--- src/rtl/mdu_iter.sv ---
// Iterative 32x32 multiply/divide unit with architectural HI/LO registers.
// Shift-add multiply and restoring divide, one bit per cycle, then a sign-fix cycle.
module mdu_iter #(
    parameter int unsigned WIDTH = 32
) (
    input  logic             clock,
    input  logic             resetn,
    input  logic             start,
    input  logic [1:0]       op,
    input  logic [WIDTH-1:0] a,
    input  logic [WIDTH-1:0] b,
    input  logic             wr_hi,
    input  logic             wr_lo,
    input  logic [WIDTH-1:0] wdata,
    output logic             busy,
    output logic             done,
    output logic             div_by_zero,
    output logic [WIDTH-1:0] hi,
    output logic [WIDTH-1:0] lo
);

    localparam logic [5:0] LastIter = 6'(WIDTH - 1);

    typedef enum logic [1:0] {StIdle, StCalc, StFix, StDone} state_e;

    state_e               state_q, state_d;
    logic [5:0]           cnt_q, cnt_d;
    logic [1:0]           op_q, op_d;
    logic                 neg_res_q, neg_res_d;
    logic                 neg_rem_q, neg_rem_d;
    logic                 dbz_q, dbz_d;
    logic [2*WIDTH-1:0]   acc_q, acc_d;
    logic [WIDTH-1:0]     opnd_q, opnd_d;
    logic [WIDTH-1:0]     hi_q, hi_d;
    logic [WIDTH-1:0]     lo_q, lo_d;

    logic                 is_signed, a_neg, b_neg;
    logic [WIDTH-1:0]     a_mag, b_mag;
    logic [WIDTH:0]       add_sum, rem_sh, trial;
    logic [2*WIDTH-1:0]   mul_next, div_next, prod_fix;
    logic [WIDTH-1:0]     quo_fix, rem_fix;

    assign is_signed = ~op[0];
    assign a_neg     = is_signed & a[WIDTH-1];
    assign b_neg     = is_signed & b[WIDTH-1];
    assign a_mag     = a_neg ? -a : a;
    assign b_mag     = b_neg ? -b : b;

    // Multiply: acc holds {partial product, remaining multiplier bits}.
    assign add_sum  = {1'b0, acc_q[2*WIDTH-1:WIDTH]} + {1'b0, opnd_q};
    assign mul_next = acc_q[0] ? {add_sum, acc_q[WIDTH-1:1]}
                               : {1'b0, acc_q[2*WIDTH-1:1]};

    // Divide: acc holds {partial remainder, dividend bits / quotient bits}.
    assign rem_sh   = {acc_q[2*WIDTH-1:WIDTH], acc_q[WIDTH-1]};
    assign trial    = rem_sh - {1'b0, opnd_q};
    assign div_next = trial[WIDTH] ? {rem_sh[WIDTH-1:0], acc_q[WIDTH-2:0], 1'b0}
                                   : {trial[WIDTH-1:0], acc_q[WIDTH-2:0], 1'b1};

    assign prod_fix = neg_res_q ? -acc_q : acc_q;
    assign quo_fix  = neg_res_q ? -acc_q[WIDTH-1:0] : acc_q[WIDTH-1:0];
    assign rem_fix  = neg_rem_q ? -acc_q[2*WIDTH-1:WIDTH] : acc_q[2*WIDTH-1:WIDTH];

    always_comb begin
        state_d   = state_q;
        cnt_d     = cnt_q;
        op_d      = op_q;
        neg_res_d = neg_res_q;
        neg_rem_d = neg_rem_q;
        dbz_d     = dbz_q;
        acc_d     = acc_q;
        opnd_d    = opnd_q;
        hi_d      = hi_q;
        lo_d      = lo_q;
        unique case (state_q)
            StIdle, StDone: begin
                if (start) begin
                    op_d      = op;
                    neg_res_d = a_neg ^ b_neg;
                    neg_rem_d = a_neg;
                    cnt_d     = '0;
                    dbz_d     = 1'b0;
                    if (op[1] && (b == '0)) begin
                        hi_d    = a;
                        lo_d    = '1;
                        dbz_d   = 1'b1;
                        state_d = StDone;
                    end else begin
                        opnd_d  = op[1] ? b_mag : a_mag;
                        acc_d   = {{WIDTH{1'b0}}, (op[1] ? a_mag : b_mag)};
                        state_d = StCalc;
                    end
                end else begin
                    state_d = StIdle;
                    dbz_d   = 1'b0;
                    if (wr_hi) hi_d = wdata;
                    if (wr_lo) lo_d = wdata;
                end
            end
            StCalc: begin
                acc_d = op_q[1] ? div_next : mul_next;
                cnt_d = cnt_q + 6'd1;
                if (cnt_q == LastIter) begin
                    cnt_d   = '0;
                    state_d = StFix;
                end
            end
            StFix: begin
                if (op_q[1]) begin
                    hi_d = rem_fix;
                    lo_d = quo_fix;
                end else begin
                    hi_d = prod_fix[2*WIDTH-1:WIDTH];
                    lo_d = prod_fix[WIDTH-1:0];
                end
                state_d = StDone;
            end
            default: state_d = StIdle;
        endcase
    end

    always_ff @(posedge clock or negedge resetn) begin
        if (!resetn) begin
            state_q   <= StIdle;
            cnt_q     <= '0;
            op_q      <= '0;
            neg_res_q <= 1'b0;
            neg_rem_q <= 1'b0;
            dbz_q     <= 1'b0;
            acc_q     <= '0;
            opnd_q    <= '0;
            hi_q      <= '0;
            lo_q      <= '0;
        end else begin
            state_q   <= state_d;
            cnt_q     <= cnt_d;
            op_q      <= op_d;
            neg_res_q <= neg_res_d;
            neg_rem_q <= neg_rem_d;
            dbz_q     <= dbz_d;
            acc_q     <= acc_d;
            opnd_q    <= opnd_d;
            hi_q      <= hi_d;
            lo_q      <= lo_d;
        end
    end

    assign busy        = (state_q == StCalc) || (state_q == StFix);
    assign done        = (state_q == StDone);
    assign div_by_zero = (state_q == StDone) && dbz_q;
    assign hi          = hi_q;
    assign lo          = lo_q;

endmodule

--- config.mk ---
export PLATFORM = ihp-sg13g2
export DESIGN_NAME = mdu_iter
export DESIGN_NICKNAME = d
export VERILOG_FILES = /design/src/rtl/mdu_iter.sv
export SDC_FILE = /design/constraint.sdc
export NUM_CORES = 1
export LEC_CHECK = 0
export ABC_AREA = 0
export BUFFER_PORTS_ARGS = -buffer_cell sg13g2_buf_4
export CAP_MARGIN = 20
export CORE_MARGIN = 24
export CORE_UTILIZATION = 35
export CTS_CLUSTER_SIZE = 5
export DETAILED_ROUTE_END_ITERATION = 6
export GPL_ROUTABILITY_DRIVEN = 1
export PLACE_DENSITY = 0.49
export SYNTH_ARGS = -nofsm -noshare
export SYNTH_HDL_FRONTEND = slang
export SYNTH_SLANG_ARGS = --single-unit
export TNS_END_PERCENT = 20
--- constraint.sdc ---
create_clock -name clock -period 2.86 [get_ports clock]
set_input_delay 0 -clock clock [delete_from_list [all_inputs] [get_ports clock]]
set_output_delay 0 -clock clock [all_outputs]
set_load 0.01 [all_outputs]
[Yosys cells after proc, flatten, opt, wreduce, memory -nomap -nowiden]
Index checks and enable logic that the tools add are counted.
Word-level totals
  register bits: 173
  input bits: 103
Cells by class
  add/subtract/negate cells: 8
  muxes and demuxes: 32
  bitwise gates (word level): 5
  reductions and logical operators: 14
  eq/ne operators: 10
Operator list (number)
  two-way mux 32 bit: 14
  two-way mux 64 bit: 6
  negator 32 bit: 4
  case mux 32 bit (2 select lines): 2
  case mux 64 bit (2 select lines): 1
  negator 64 bit: 1
  adder 32 x 32 -> 33 bit: 1
  subtractor 33 x 32 -> 33 bit: 1
  logical NOT 32 bit: 1
  two-way mux 6 bit: 2
  case mux 6 bit (2 select lines): 1
  AND reduction 3 bit: 4
  inequality test 3 bit, second input constant: 3
  adder 6 x 1 -> 6 bit, second input constant: 1
  equality test 6 x 5 -> 1 bit, second input constant: 1
  two-way mux 2 bit: 3
  inequality test 2 bit, second input constant: 3
  case mux 2 bit (3 select lines): 1
  equality test 2 bit, second input constant: 2
  AND reduction 2 bit: 2
  nonzero test 2 bit: 2
  bitwise AND 1 bit: 2
  equality test 2 x 1 -> 1 bit, second input constant: 1
  logical AND 1 bit: 2
  other kinds (6): 8

[Logic depth before layout (Yosys ltp)]
Gate-level depths: netlist of the first run.
  word-level depth: 7
  gate-level depth with buffers: 23
  depth with buffers taken out: 14

[Least setup slack after synthesis of the first run]
No wires, ideal clock.
  path type: register to register
  start point: register acc_q[0]
  end point: register hi_q[18] (netlist: hi[18])
  path buffers: 6
  data arrival time: 2.336 ns
  setup time: 0.117 ns
  cell stages (with the launch flop): 20
  slack: 0.407 ns
  period minus slack after synthesis: 2.453 ns
  cells stage by stage: dfrbpq_1 -> buf_4 -> or4_1 -> buf_1 -> or4_1 -> or4_1 -> or2_1 -> buf_1 -> nor3_2 -> nand3_1 -> or3_1 -> buf_2 -> or3_1 -> buf_2 -> nand2_1 -> buf_2 -> nand2_1 -> xnor2_1 -> a221oi_1 -> a21o_1
Between the ends
  word-level cells in the longest chain between the ends: 4
RTL lines
  from (decl): line 32  | logic [2*WIDTH-1:0] acc_q, acc_d;
  from (signal assigned): line 130  | acc_q <= '0;
  from (signal assigned): line 141  | acc_q <= acc_d;
  negator 64 bit: line 60  | assign prod_fix = neg_res_q ? -acc_q : acc_q;
  two-way mux 64 bit: line 60
  two-way mux 32 bit: line 109  | if (op_q[1]) begin
  case mux 32 bit (2 select lines): line 75  | unique case (state_q)
  to (signal assigned): line 143  | hi_q <= hi_d;
  to (decl): line 34  | logic [WIDTH-1:0] hi_q, hi_d;
No other way between the ends.
A chain may end at the register's enable or synchronous reset.

[Worst setup path in the final report of the first run]
  start point: register opnd_q[1]
  end point: register acc_q[62]
Between the ends
  word-level cells in the longest chain between the ends: 4
  elaborated cells between the ends (all ways): 6
  classes of those cells: add/sub (2); mux (4)
RTL lines
  from (decl): line 33  | logic [WIDTH-1:0] opnd_q, opnd_d;
  from (signal assigned): line 142  | opnd_q <= opnd_d;
  subtractor 33 x 32 -> 33 bit or adder 32 x 32 -> 33 bit (tied branches): line 56, 50
  two-way mux 64 bit, on equally long branches: line 57, 51
  two-way mux 64 bit *: line 101  | acc_d = op_q[1] ? div_next : mul_next;
  case mux 64 bit (2 select lines) *: line 75
Mark *: on every way between the ends. The rest lies on a longest branch, timed or not.

==> impl_metrics.yaml, run 1 <==
status:
  run_status: "finished, violations left"
  violations: "fanout limit"
yosys:
  synth-warning-count: 1
  synth_cells: 2277
  synth_nets: 2380
  yosys.area.top_type: "dfrbpq_1"
  synth_top_cells_by_area: "dfrbpq_1, o21ai_1, xnor2_1"
  synth-seq-cells: 172
  synth-seq-area-share_pct: 28.9
  synth_area_um2: 29100
  synth_top_cell_area_share_pct: 28.9
  ys_types: 33
  syn_avg_cell_area_um2: 12.8
critical_path:
  crit_cells: 15
  cp_top_family: "compound AO/OA/AOI/OAI gates"
  critPathBufInv: 1
  cp_data_arrival_time_ns: 2.84
  r2r_cells: 15
  slowest_stage: "a221oi_1"
  worstSetupEndpointType: "register"
  crit_chain: "buf_1, a21oi_1, a221oi_1, o21ai_1, nand3b_1, nand4_1, nand3_1, a221oi_1, nor4_1, nor4_2, o21ai_1, a21oi_1, xor2_1, mux2_1, o21ai_1"
  crit_top_cell: "o21ai_1"
  critPathRequiredTime_ns: 3.03
  startpoint_type: "register"
  critPathKind: "reg2reg"
  critPathMaxStageDelay_ns: 0.30
  cp_max_fo: 3
route:
  antenna_left: 0
  firstDrtPassIters: 5
  wl_per_cell_um: 35.6
  drc_errors: 0
  drt-total-wl_mm: 90.5
  via_count: 16500
  via_per_inst: 6.50
  drt-initial-drc-count: 982
die:
  die_y_um: 337
  nWellTaps: 0
  die_x_um: 337
  rows: 75
  ios: 170
  core_um2: 81800
  dieArea_um2: 113000
  start_util_pct: 35.6
placement:
  port_buffers: 169
  gp_congestion: 0.589
  dp_cells: 2433
  placed_cell_area_um2: 31200
  hpwl_mm: 76.2
sta:
  tightestPinTransition_ns: 0.548
  slew_headroom_pct: 78.1
  drv_fanout: 1
  min_period_ns: 2.66
  grt_setup_unrepaired: "false"
  setup_tns_ns: 0
  final.period_utilization_pct: 93.1
  clock_skew_ns: 0.0185
  drv_slew: 0
  finalHoldViolCount: 0
  max_freq_mhz: 375
  setup_viol: 0
cts:
  cts_tree: "built"
  numCtsBuffers: 49
  clock_sinks: 172
  clk_pin_slew_worst_paths_ns: 0.02
  root_buffer: "buf_16"
  htreeDepth: 5
  clock_latency_ns: 0.31
  cts_buffer_depth: 3
cells_and_area:
  diodes: 0
  layout.nets: 2635
  area_growth_syn_to_layout_pct: 17.6
  fill_cells: 5237
  stdcell_area_um2: 34300
  finalNonFillerCells: 2542
  fin_util_pct: 41.9
  drive_above_1_share_pct: 9.87
power:
  p_leak_nw: 3160
  power.density_nw_per_um2: 551
  ir_drop_v: 0.0109
min_path:
  min_path_type: "in2reg"
  whs_path_depth: 3
global_route:
  overflow: 0
  track_usage_pct: 10.4
  grt_pass1_wl_mm: 131
  grt_pass1_vias: 16900
  antenna_found_initial: 0
  grt_max_degree: 17
job:
  maxCapViolCount: 0
## state kept, by name (all words and copies together) (netlist names)
signal	flops
acc_q	64
dbz_q	1
hi	32
opnd_q	32
neg_res_q	1
neg_rem_q	1
lo	32
op_q	1
cnt_q	6
state_q	2
## where the power goes
part,switching [mW],internal [mW]
registers,0.884,4.86
clock network,1.02,2.49
logic,5.41,4.21
## what timing repair did
| action | in CTS | in global routing |
|---|---|---|
| setup endpoints to repair | 0 | 14 |
| hold buffers | 43 | 0 |
| setup buffers | 0 | 7 |
| endpoints found under the hold margin | 48 | 0 |
| resized for setup | 0 | 7 |
## cell usage in the layout (no fill, tap or decap), types with 3 or more instances in the layout
master,synthesis,routed
dfrbpq_1,172,172
nor2b_2,3,3
xor2_1,83,83
or4_1,7,7
and4_1,4,4
buf_4,30,174
nand3b_1,11,11
nor2_1,192,192
or3_1,14,14
nand2_1,225,224
nor4_2,5,6
a21oi_1,203,203
or2_1,31,31
o21ai_1,303,303
a22oi_1,39,39
and3_1,12,12
a21o_1,27,27
buf_2,45,8
buf_1,219,276
nand3_1,56,56
nor3_2,1,3
nor3_1,69,67
mux2_1,85,85
a221oi_1,24,24
nor4_1,20,19
and2_1,42,42
nor2b_1,48,48
nand4_1,24,24
inv_1,61,73
buf_8,6,5
buf_16,0,49
dlygate4sd3_1,0,39
xnor2_1,157,157
nand2b_1,57,57
## worst reg2reg max path: stages (launching register included)
cell,delay (ns)
dfrbpq_1,0.18
buf_1,0.11
a21oi_1,0.06
a221oi_1,0.23
o21ai_1,0.15
nand3b_1,0.22
nand4_1,0.11
nand3_1,0.14
a221oi_1,0.30
nor4_1,0.14
nor4_2,0.19
o21ai_1,0.13
a21oi_1,0.16
xor2_1,0.15
mux2_1,0.18
o21ai_1,0.09
## per-layer routing
metal	GRT usage, %	vias up	routed length (µm)
Metal4	0.387	0	3030
Metal3	17.4	402	41900
Metal1	-	8288	-
Metal2	24.5	7827	45600
Metal5	0	-	0
## through the flow
stage	worst slack (ns)	hold slack, ns	power, mW
after global routing	0.00396	0.0229	20.1
after detailed placement	0.0218	0.240	15.2
after global placement	0.140	0.242	15.2
final	0.196	0.0279	18.9
after floorplan	0.407	0.0970	12.3
after CTS	0.0399	0.00192	18.8
## synthesized netlist by cell type, drive strengths merged
library cell  number
or2               31
dfrbpq           172
o21ai            303
and4               4
or4                7
xnor2            157
nor2             194
a21o              27
and3              12
a22oi             39
nor2b             51
a221oi            24
inv               61
nand3b            11
xor2              83
or3               14
nand4             24
nor3              70
nand2b            57
mux2              85
a21oi            203
and2              42
buf              300
nand3             56
nand2            225
nor4              25
## path summary, 6_finish.rpt
path,startpoint,end,slack [ns]
min in group asynchronous,resetn,lo[12],0.31
max,opnd_q[1],acc_q[62],0.20
min reg2reg,dbz_q,dbz_q,0.28
max in group asynchronous,resetn,opnd_q[8],1.70
max reg2reg,opnd_q[1],acc_q[62],0.20
min,a[0],opnd_q[0],0.03
## cells by family after synthesis
group	Yosys count	share of synthesized area, %
muxes	85	5.29
AOI/OAI and AO/OA	596	19.6
DFF	172	28.9
xor gates and xnor gates	240	12.0
buffers and inverters	361	9.98
and+or+nand+nor	823	24.3
## cell type report
type                            instances  area [µm²]  share of cell area, %
Multi-Input combinational cell       1744       17800                   52.0
Inverter                               61         332                  0.969
Timing Repair Buffer                  504        5390                   15.7
Clock buffer                           49        2220                   6.49
Clock inverter                         12        65.3                  0.191
Sequential cell                       172        8430                   24.6
Power figures use the tool's default switching activity.
==> run 2, diff against run 1 <==
--- a/config.mk
+++ b/config.mk
@@ -6,14 +6,14 @@
 export NUM_CORES = 1
 export LEC_CHECK = 0
 export ABC_AREA = 0
-export BUFFER_PORTS_ARGS = -buffer_cell sg13g2_buf_4
 export CAP_MARGIN = 20
 export CORE_MARGIN = 24
 export CORE_UTILIZATION = 35
 export CTS_CLUSTER_SIZE = 5
 export DETAILED_ROUTE_END_ITERATION = 6
+export DONT_BUFFER_PORTS = 1
 export GPL_ROUTABILITY_DRIVEN = 1
-export PLACE_DENSITY = 0.49
+export PLACE_DENSITY = 0.47
 export SYNTH_ARGS = -nofsm -noshare
 export SYNTH_HDL_FRONTEND = slang
 export SYNTH_SLANG_ARGS = --single-unit
==> run 2 against run 1 <==
Compared with the run above: the flow finishes with violations (hold timing, fanout limit); setup slack worse by 0.14 ns; via count is 0.84% higher; core utilization is 2.1 points lower; die area stayed put; clock-buffer cell count stayed put; global-route usage is 0.24 points higher; power is 2.6% lower; cell count is 5.0% lower.
==> impl_metrics.yaml, run 2 (synthesis gave the netlist of run 1 again) <==
die:
  die_x_um: 337
  nWellTaps: 0
  ios: 170
  start_util_pct: 35.6
  die_y_um: 337
  core_um2: 81800
  dieArea_um2: 113000
  rows: 75
power:
  ir_drop_v: 0.0388
  p_total_mw: 18.4
  power.internal_mw: 11.1
  p_leak_nw: 3250
  clkPwrFrac_pct: 19.1
  power.density_nw_per_um2: 565
  p_switching_mw: 7.23
  seqPwrFrac_pct: 31.9
  combPwrFrac_pct: 49.0
  netSwitchingFraction_pct: 39.3
cells_and_area:
  diodes: 0
  seqCellArea_um2: 8430
  final_common_cell: "o21ai_1"
  layout_common_cells: "o21ai_1, buf_1, nand2_1"
  fill_cells: 5291
  multiInputGateArea_um2: 17800
  fin_util_pct: 39.7
  largest-register: "acc_q"
  layout.nets: 2507
  largest_reg_flops: 64
  stdcell_area_um2: 32500
  finalNonFillerCells: 2414
  drive_above_1_share_pct: 3.56
  area_growth_syn_to_layout_pct: 11.6
critical_path:
  rrSetupSlack_ns: 0.06
  r2r_end: "hi[2]"
  r2r_cells: 14
  critPathRequiredTime_ns: 3.05
  worstSetupEndpointType: "register"
  cp_data_arrival_time_ns: 2.99
  startpoint_type: "register"
  worstReg2RegStart: "acc_q[1]"
  cp_max_fo: 4
  critPathKind: "reg2reg"
global_route:
  overflow: 0
  antenna_found_initial: 0
  track_usage_pct: 10.6
  grt_max_degree: 118
  grt_pass1_vias: 16100
  grt_pass1_wl_mm: 131
sta:
  drv_fanout: 1
  slew_headroom_pct: 84.4
  clock_skew_ns: 0.00566
  final.period_utilization_pct: 98.0
  finalHoldViolCount: 115
  hold_ws_ns: -0.110
  max_freq_mhz: 357
  min_period_ns: 2.80
  tightestPinTransition_ns: 0.391
  setup_viol: 0
  drv_slew: 0
min_path:
  min_path_type: "in2async"
cts:
  clk_pin_slew_worst_paths_ns: 0.02
  clock_latency_ns: 0.30
  clock_sinks: 172
  htreeDepth: 5
  root_buffer: "buf_16"
  numCtsBuffers: 49
  cts_buffer_depth: 3
  cts_tree: "built"
placement:
  port_buffers: 0
  hpwl_mm: 73.2
  gp_congestion: 0.622
  dp_cells: 2216
  placed_cell_area_um2: 28300
route:
  drc_errors: 0
  drt-initial-drc-count: 1081
  via_per_inst: 6.90
  drt-total-wl_mm: 94.6
  antenna_left: 0
  via_count: 16700
  wl_per_cell_um: 39.2
  firstDrtPassIters: 5
status:
  run_status: "finished, violations left"
  violations: "hold timing, fanout limit"
job:
  maxCapViolCount: 0
==> run 2: changes by cell type in the layout (fill, tap and decap cells not counted), moves of 2 or more <==
cell / change
a21oi_1: -2
a21oi_2: +2
buf_1: -11
buf_2: +7
buf_4: -170
buf_8: -4
dlygate4sd2_1: -2
dlygate4sd3_1: +52
nand2b_1: -2
nand2b_2: +2
==> run 2: cell type report <==
class | count | area share, %
clock inverters | 12 | 0.201
repair buffers | 376 | 11.2
inverters | 61 | 1.02
flip-flops and latches | 172 | 25.9
multi-input cells | 1744 | 54.9
clock buffers | 49 | 6.84
==> run 2: how the worst max path moves through the flow <==
stage | cells past startpoint | from | endpoint
6_report | 14 | acc_q[1] | hi[2]
5_1_grt | 14 | acc_q[1] | hi[2]
4_1_cts | 17 | opnd_q[9] | acc_q[32]
3_5_place_dp | 17 | opnd_q[9] | acc_q[35]
3_3_place_gp | 17 | opnd_q[0] | acc_q[32]
2_1_floorplan | 19 | acc_q[0] | hi[18]
==> run 2: power groups by stage <==
stage / logic, mW / clock network [mW] / registers, mW
final: 9.00 / 3.52 / 5.86
after global routing: 9.88 / 3.64 / 5.99
after CTS: 8.84 / 3.53 / 5.88
after detailed placement: 8.65 / 0 / 5.89
after global placement: 8.63 / 0 / 5.89
after floorplan: 7.15 / 0 / 5.14
==> run 2: routing by layer <==
layer   vias up  wire [µm]  GRT usage [%]
Metal5        -        115              0
Metal4       15       3520          0.180
Metal3      553      43900           17.8
Metal2     8056      47100           25.2
Metal1     8031          -              -
==> run 2: through the flow <==
| step | setup TNS (ns) | setup slack [ns] |
|---|---|---|
| global route | -0.0565 | -0.0220 |
| finish | 0 | 0.0574 |
| global placement | 0 | 0.101 |
| CTS | 0 | 0.0303 |
| detailed placement | 0 | 0.0213 |
| floorplan | 0 | 0.407 |
==> run 2: worst max-delay path, stage by stage, from the launching register on <==
cell,delay (ns)
dfrbpq_1,0.18
or4_1,0.26
or4_1,0.22
or4_1,0.20
or2_1,0.16
nor3_2,0.16
nand3_1,0.16
or3_1,0.20
or3_1,0.19
nand2_1,0.07
nand2_1,0.07
xnor2_1,0.17
a221oi_1,0.12
dlygate4sd3_1,0.41
a21o_1,0.10
==> run 2: timing repair <==
action	4_1_cts	5_1_grt
pin swaps	2	20
setup endpoints to repair	1	39
hold buffers	91	0
gates resized for setup	0	10
setup buffers	3	17
hold endpoints to repair	150	0
==> run 3, diff against run 2 <==
--- a/config.mk
+++ b/config.mk
@@ -7,8 +7,8 @@
 export LEC_CHECK = 0
 export ABC_AREA = 0
 export CAP_MARGIN = 20
-export CORE_MARGIN = 24
 export CORE_UTILIZATION = 35
+export CTS_BUF_LIST = sg13g2_buf_2 sg13g2_buf_4 sg13g2_buf_8
 export CTS_CLUSTER_SIZE = 5
 export DETAILED_ROUTE_END_ITERATION = 6
 export DONT_BUFFER_PORTS = 1
==> constraint.sdc (replaced) <==
create_clock -name clock -period 3.5 [get_ports clock]
set_input_delay 0 -clock clock [delete_from_list [all_inputs] [get_ports clock]]
set_output_delay 0 -clock clock [all_outputs]
set_load 0.01 [all_outputs]
==> run 3 against run 2 <==
Compared with the run above: the flow still finishes with violations (hold timing, fanout limit); cell count decreased by 2.6%; cell area decreased by 5.1%; flip-flop and latch count unchanged; clock skew increased by 0.014 ns; hold slack got worse by 0.041 ns; register-to-register slack improved by 0.15 ns; critical path depth increased by 1; core utilization decreased by 2.0 points; die area decreased by 7.6%; setup slack improved by 0.15 ns; sequential share of layout area increased by 1.4 points; largest cell class unchanged; highest routed layer unchanged.
==> impl_metrics.yaml, run 3 (synthesis gave the netlist of run 1 again) <==
sta:
  final.period_utilization_pct: 94.0
  slew_headroom_pct: 76.3
  clock_skew_ns: 0.0193
  finalHoldViolCount: 100
  tightestPinTransition_ns: 0.594
  min_period_ns: 3.29
  setup_viol: 0
  setup_tns_ns: 0
  drv_fanout: 1
  drv_slew: 0
  grt_setup_unrepaired: "false"
  hold_ws_ns: -0.151
  setup_ws_ns: 0.212
  max_freq_mhz: 304
critical_path:
  critPathBufInv: 2
  r2r_end: "hi[16]"
  worstSetupEndpointType: "register"
  crit_top_cell: "or4_1"
  critPathMaxStageDelay_ns: 0.42
  startpoint: "acc_q[0]"
  rrSetupSlack_ns: 0.21
  slowest_stage: "dlygate4sd3_1"
  endpoint: "hi[16]"
  cp_max_fo: 7
  crit_cells: 15
  crit_chain: "or4_1, or4_1, or4_1, or2_1, nor3_2, nand3_1, or3_1, or3_1, nand2_2, buf_1, nand2_1, xnor2_1, a221oi_1, dlygate4sd3_1, a21o_1"
  worstReg2RegStart: "acc_q[0]"
  r2r_cells: 15
  startpoint_type: "register"
  cp_data_arrival_time_ns: 3.50
  critPathRequiredTime_ns: 3.71
  cp_top_family: "simple AND/OR/NAND/NOR gates"
  critPathKind: "reg2reg"
job:
  maxCapViolCount: 0
route:
  wl_per_cell_um: 39.1
  drt-total-wl_mm: 91.8
  via_count: 16300
  firstDrtPassIters: 5
  antenna_left: 0
  via_per_inst: 6.92
  drc_errors: 0
  drt-initial-drc-count: 1150
placement:
  hpwl_mm: 71.0
  port_buffers: 0
  preCtsSetupSlack_ns: 0.362
  gp_congestion: 0.611
status:
  run_status: "finished, violations left"
  violations: "hold timing, fanout limit"
die:
  die_y_um: 324
  rows: 75
  core_um2: 81600
  nWellTaps: 0
  ios: 170
  die_x_um: 324
  dieArea_um2: 105000
  start_util_pct: 35.7
cells_and_area:
  final_common_cell: "o21ai_1"
  layout.nets: 2439
  layout_common_cells: "o21ai_1, nand2_1, buf_1"
  largest_reg_flops: 64
  largest-register: "acc_q"
  fill_cells: 5441
  area_growth_syn_to_layout_pct: 5.91
  drive_above_1_share_pct: 2.73
  fin_util_pct: 37.8
cts:
  clock_sinks: 172
  cts_tree: "built"
  cts_setup_buffers: 0
  cts_buffer_depth: 3
  htreeDepth: 5
  clock_latency_ns: 0.34
  root_buffer: "buf_8"
  clk_pin_slew_worst_paths_ns: 0.03
  numCtsBuffers: 49
power:
  power.density_nw_per_um2: 444
  p_total_mw: 13.7
  ir_drop_v: 0.0150
  p_leak_nw: 3290
global_route:
  antenna_found_initial: 0
  overflow: 0
  grt_pass1_vias: 16000
  track_usage_pct: 11.2
  grt_max_degree: 99
  grt_pass1_wl_mm: 130
min_path:
  min_path_type: "in2async"
[run 3: metrics by stage]
| stage | cells | instance area, µm² |
|---|---|---|
| finish | 2351 | 30900 |
| global route | 2346 | 30800 |
| CTS | 2316 | 30600 |
| detailed placement | 2168 | 28000 |
| global placement | 2168 | 28000 |
| floorplan | 2277 | 29100 |
[run 3: cell type report]
| class | count | area, µm² | share of cell area, % |
|---|---|---|---|
| sequential | 172 | 8430 | 27.3 |
| multi-input combinational | 1744 | 17800 | 57.7 |
| clock inverter | 12 | 65.3 | 0.212 |
| clock buffer | 49 | 1160 | 3.75 |
| antenna | 5 | 27.2 | 0.0882 |
| timing repair buffer | 308 | 3040 | 9.87 |
| inverter | 61 | 332 | 1.08 |
[run 3: worst min path at each step]
| stage | depth (start not counted) | end | slack, ns | start |
|---|---|---|---|---|
| 2_1_floorplan | 0 | acc_q[0] | 0.1 | resetn |
| 3_3_place_gp | 2 | neg_res_q | 0.17 | op[0] |
| 3_5_place_dp | 2 | neg_res_q | 0.17 | op[0] |
| 4_1_cts | 4 | opnd_q[19] | 0.0001 | op[1] |
| 5_1_grt | 3 | hi[10] | 0.006 | wdata[10] |
| 6_report | 0 | acc_q[10] | -0.15 | resetn |
[run 3: worst reg2reg max path: stages, from the launching register on]
cell and delay [ns]:
dfrbpq_1 0.25, or4_1 0.29, or4_1 0.25, or4_1 0.22, or2_1 0.17, nor3_2 0.13
nand3_1 0.17, or3_1 0.22, or3_1 0.23, nand2_2 0.12, buf_1 0.15, nand2_1 0.09
xnor2_1 0.23, a221oi_1 0.16, dlygate4sd3_1 0.42, a21o_1 0.10
[run 3: power breakdown]
part / switching [mW] / total (mW) / internal (mW)
logic: 4.14 / 7.11 / 2.97
clock network: 0.688 / 1.73 / 1.04
registers: 0.891 / 4.86 / 3.97
[run 3: repair_timing]
action,in CTS,in global routing
endpoints found under the setup margin,0,1
hold endpoints to repair,139,0
gates resized for setup,0,1
hold buffers,87,0
[run 3: per-layer routing]
layer	wire length (µm)	up-vias	track usage [%]
Metal1	-	7893	-
Metal2	45900	7883	26.7
Metal3	41600	493	18.4
Metal4	4250	6	0.532
Metal5	79	-	0
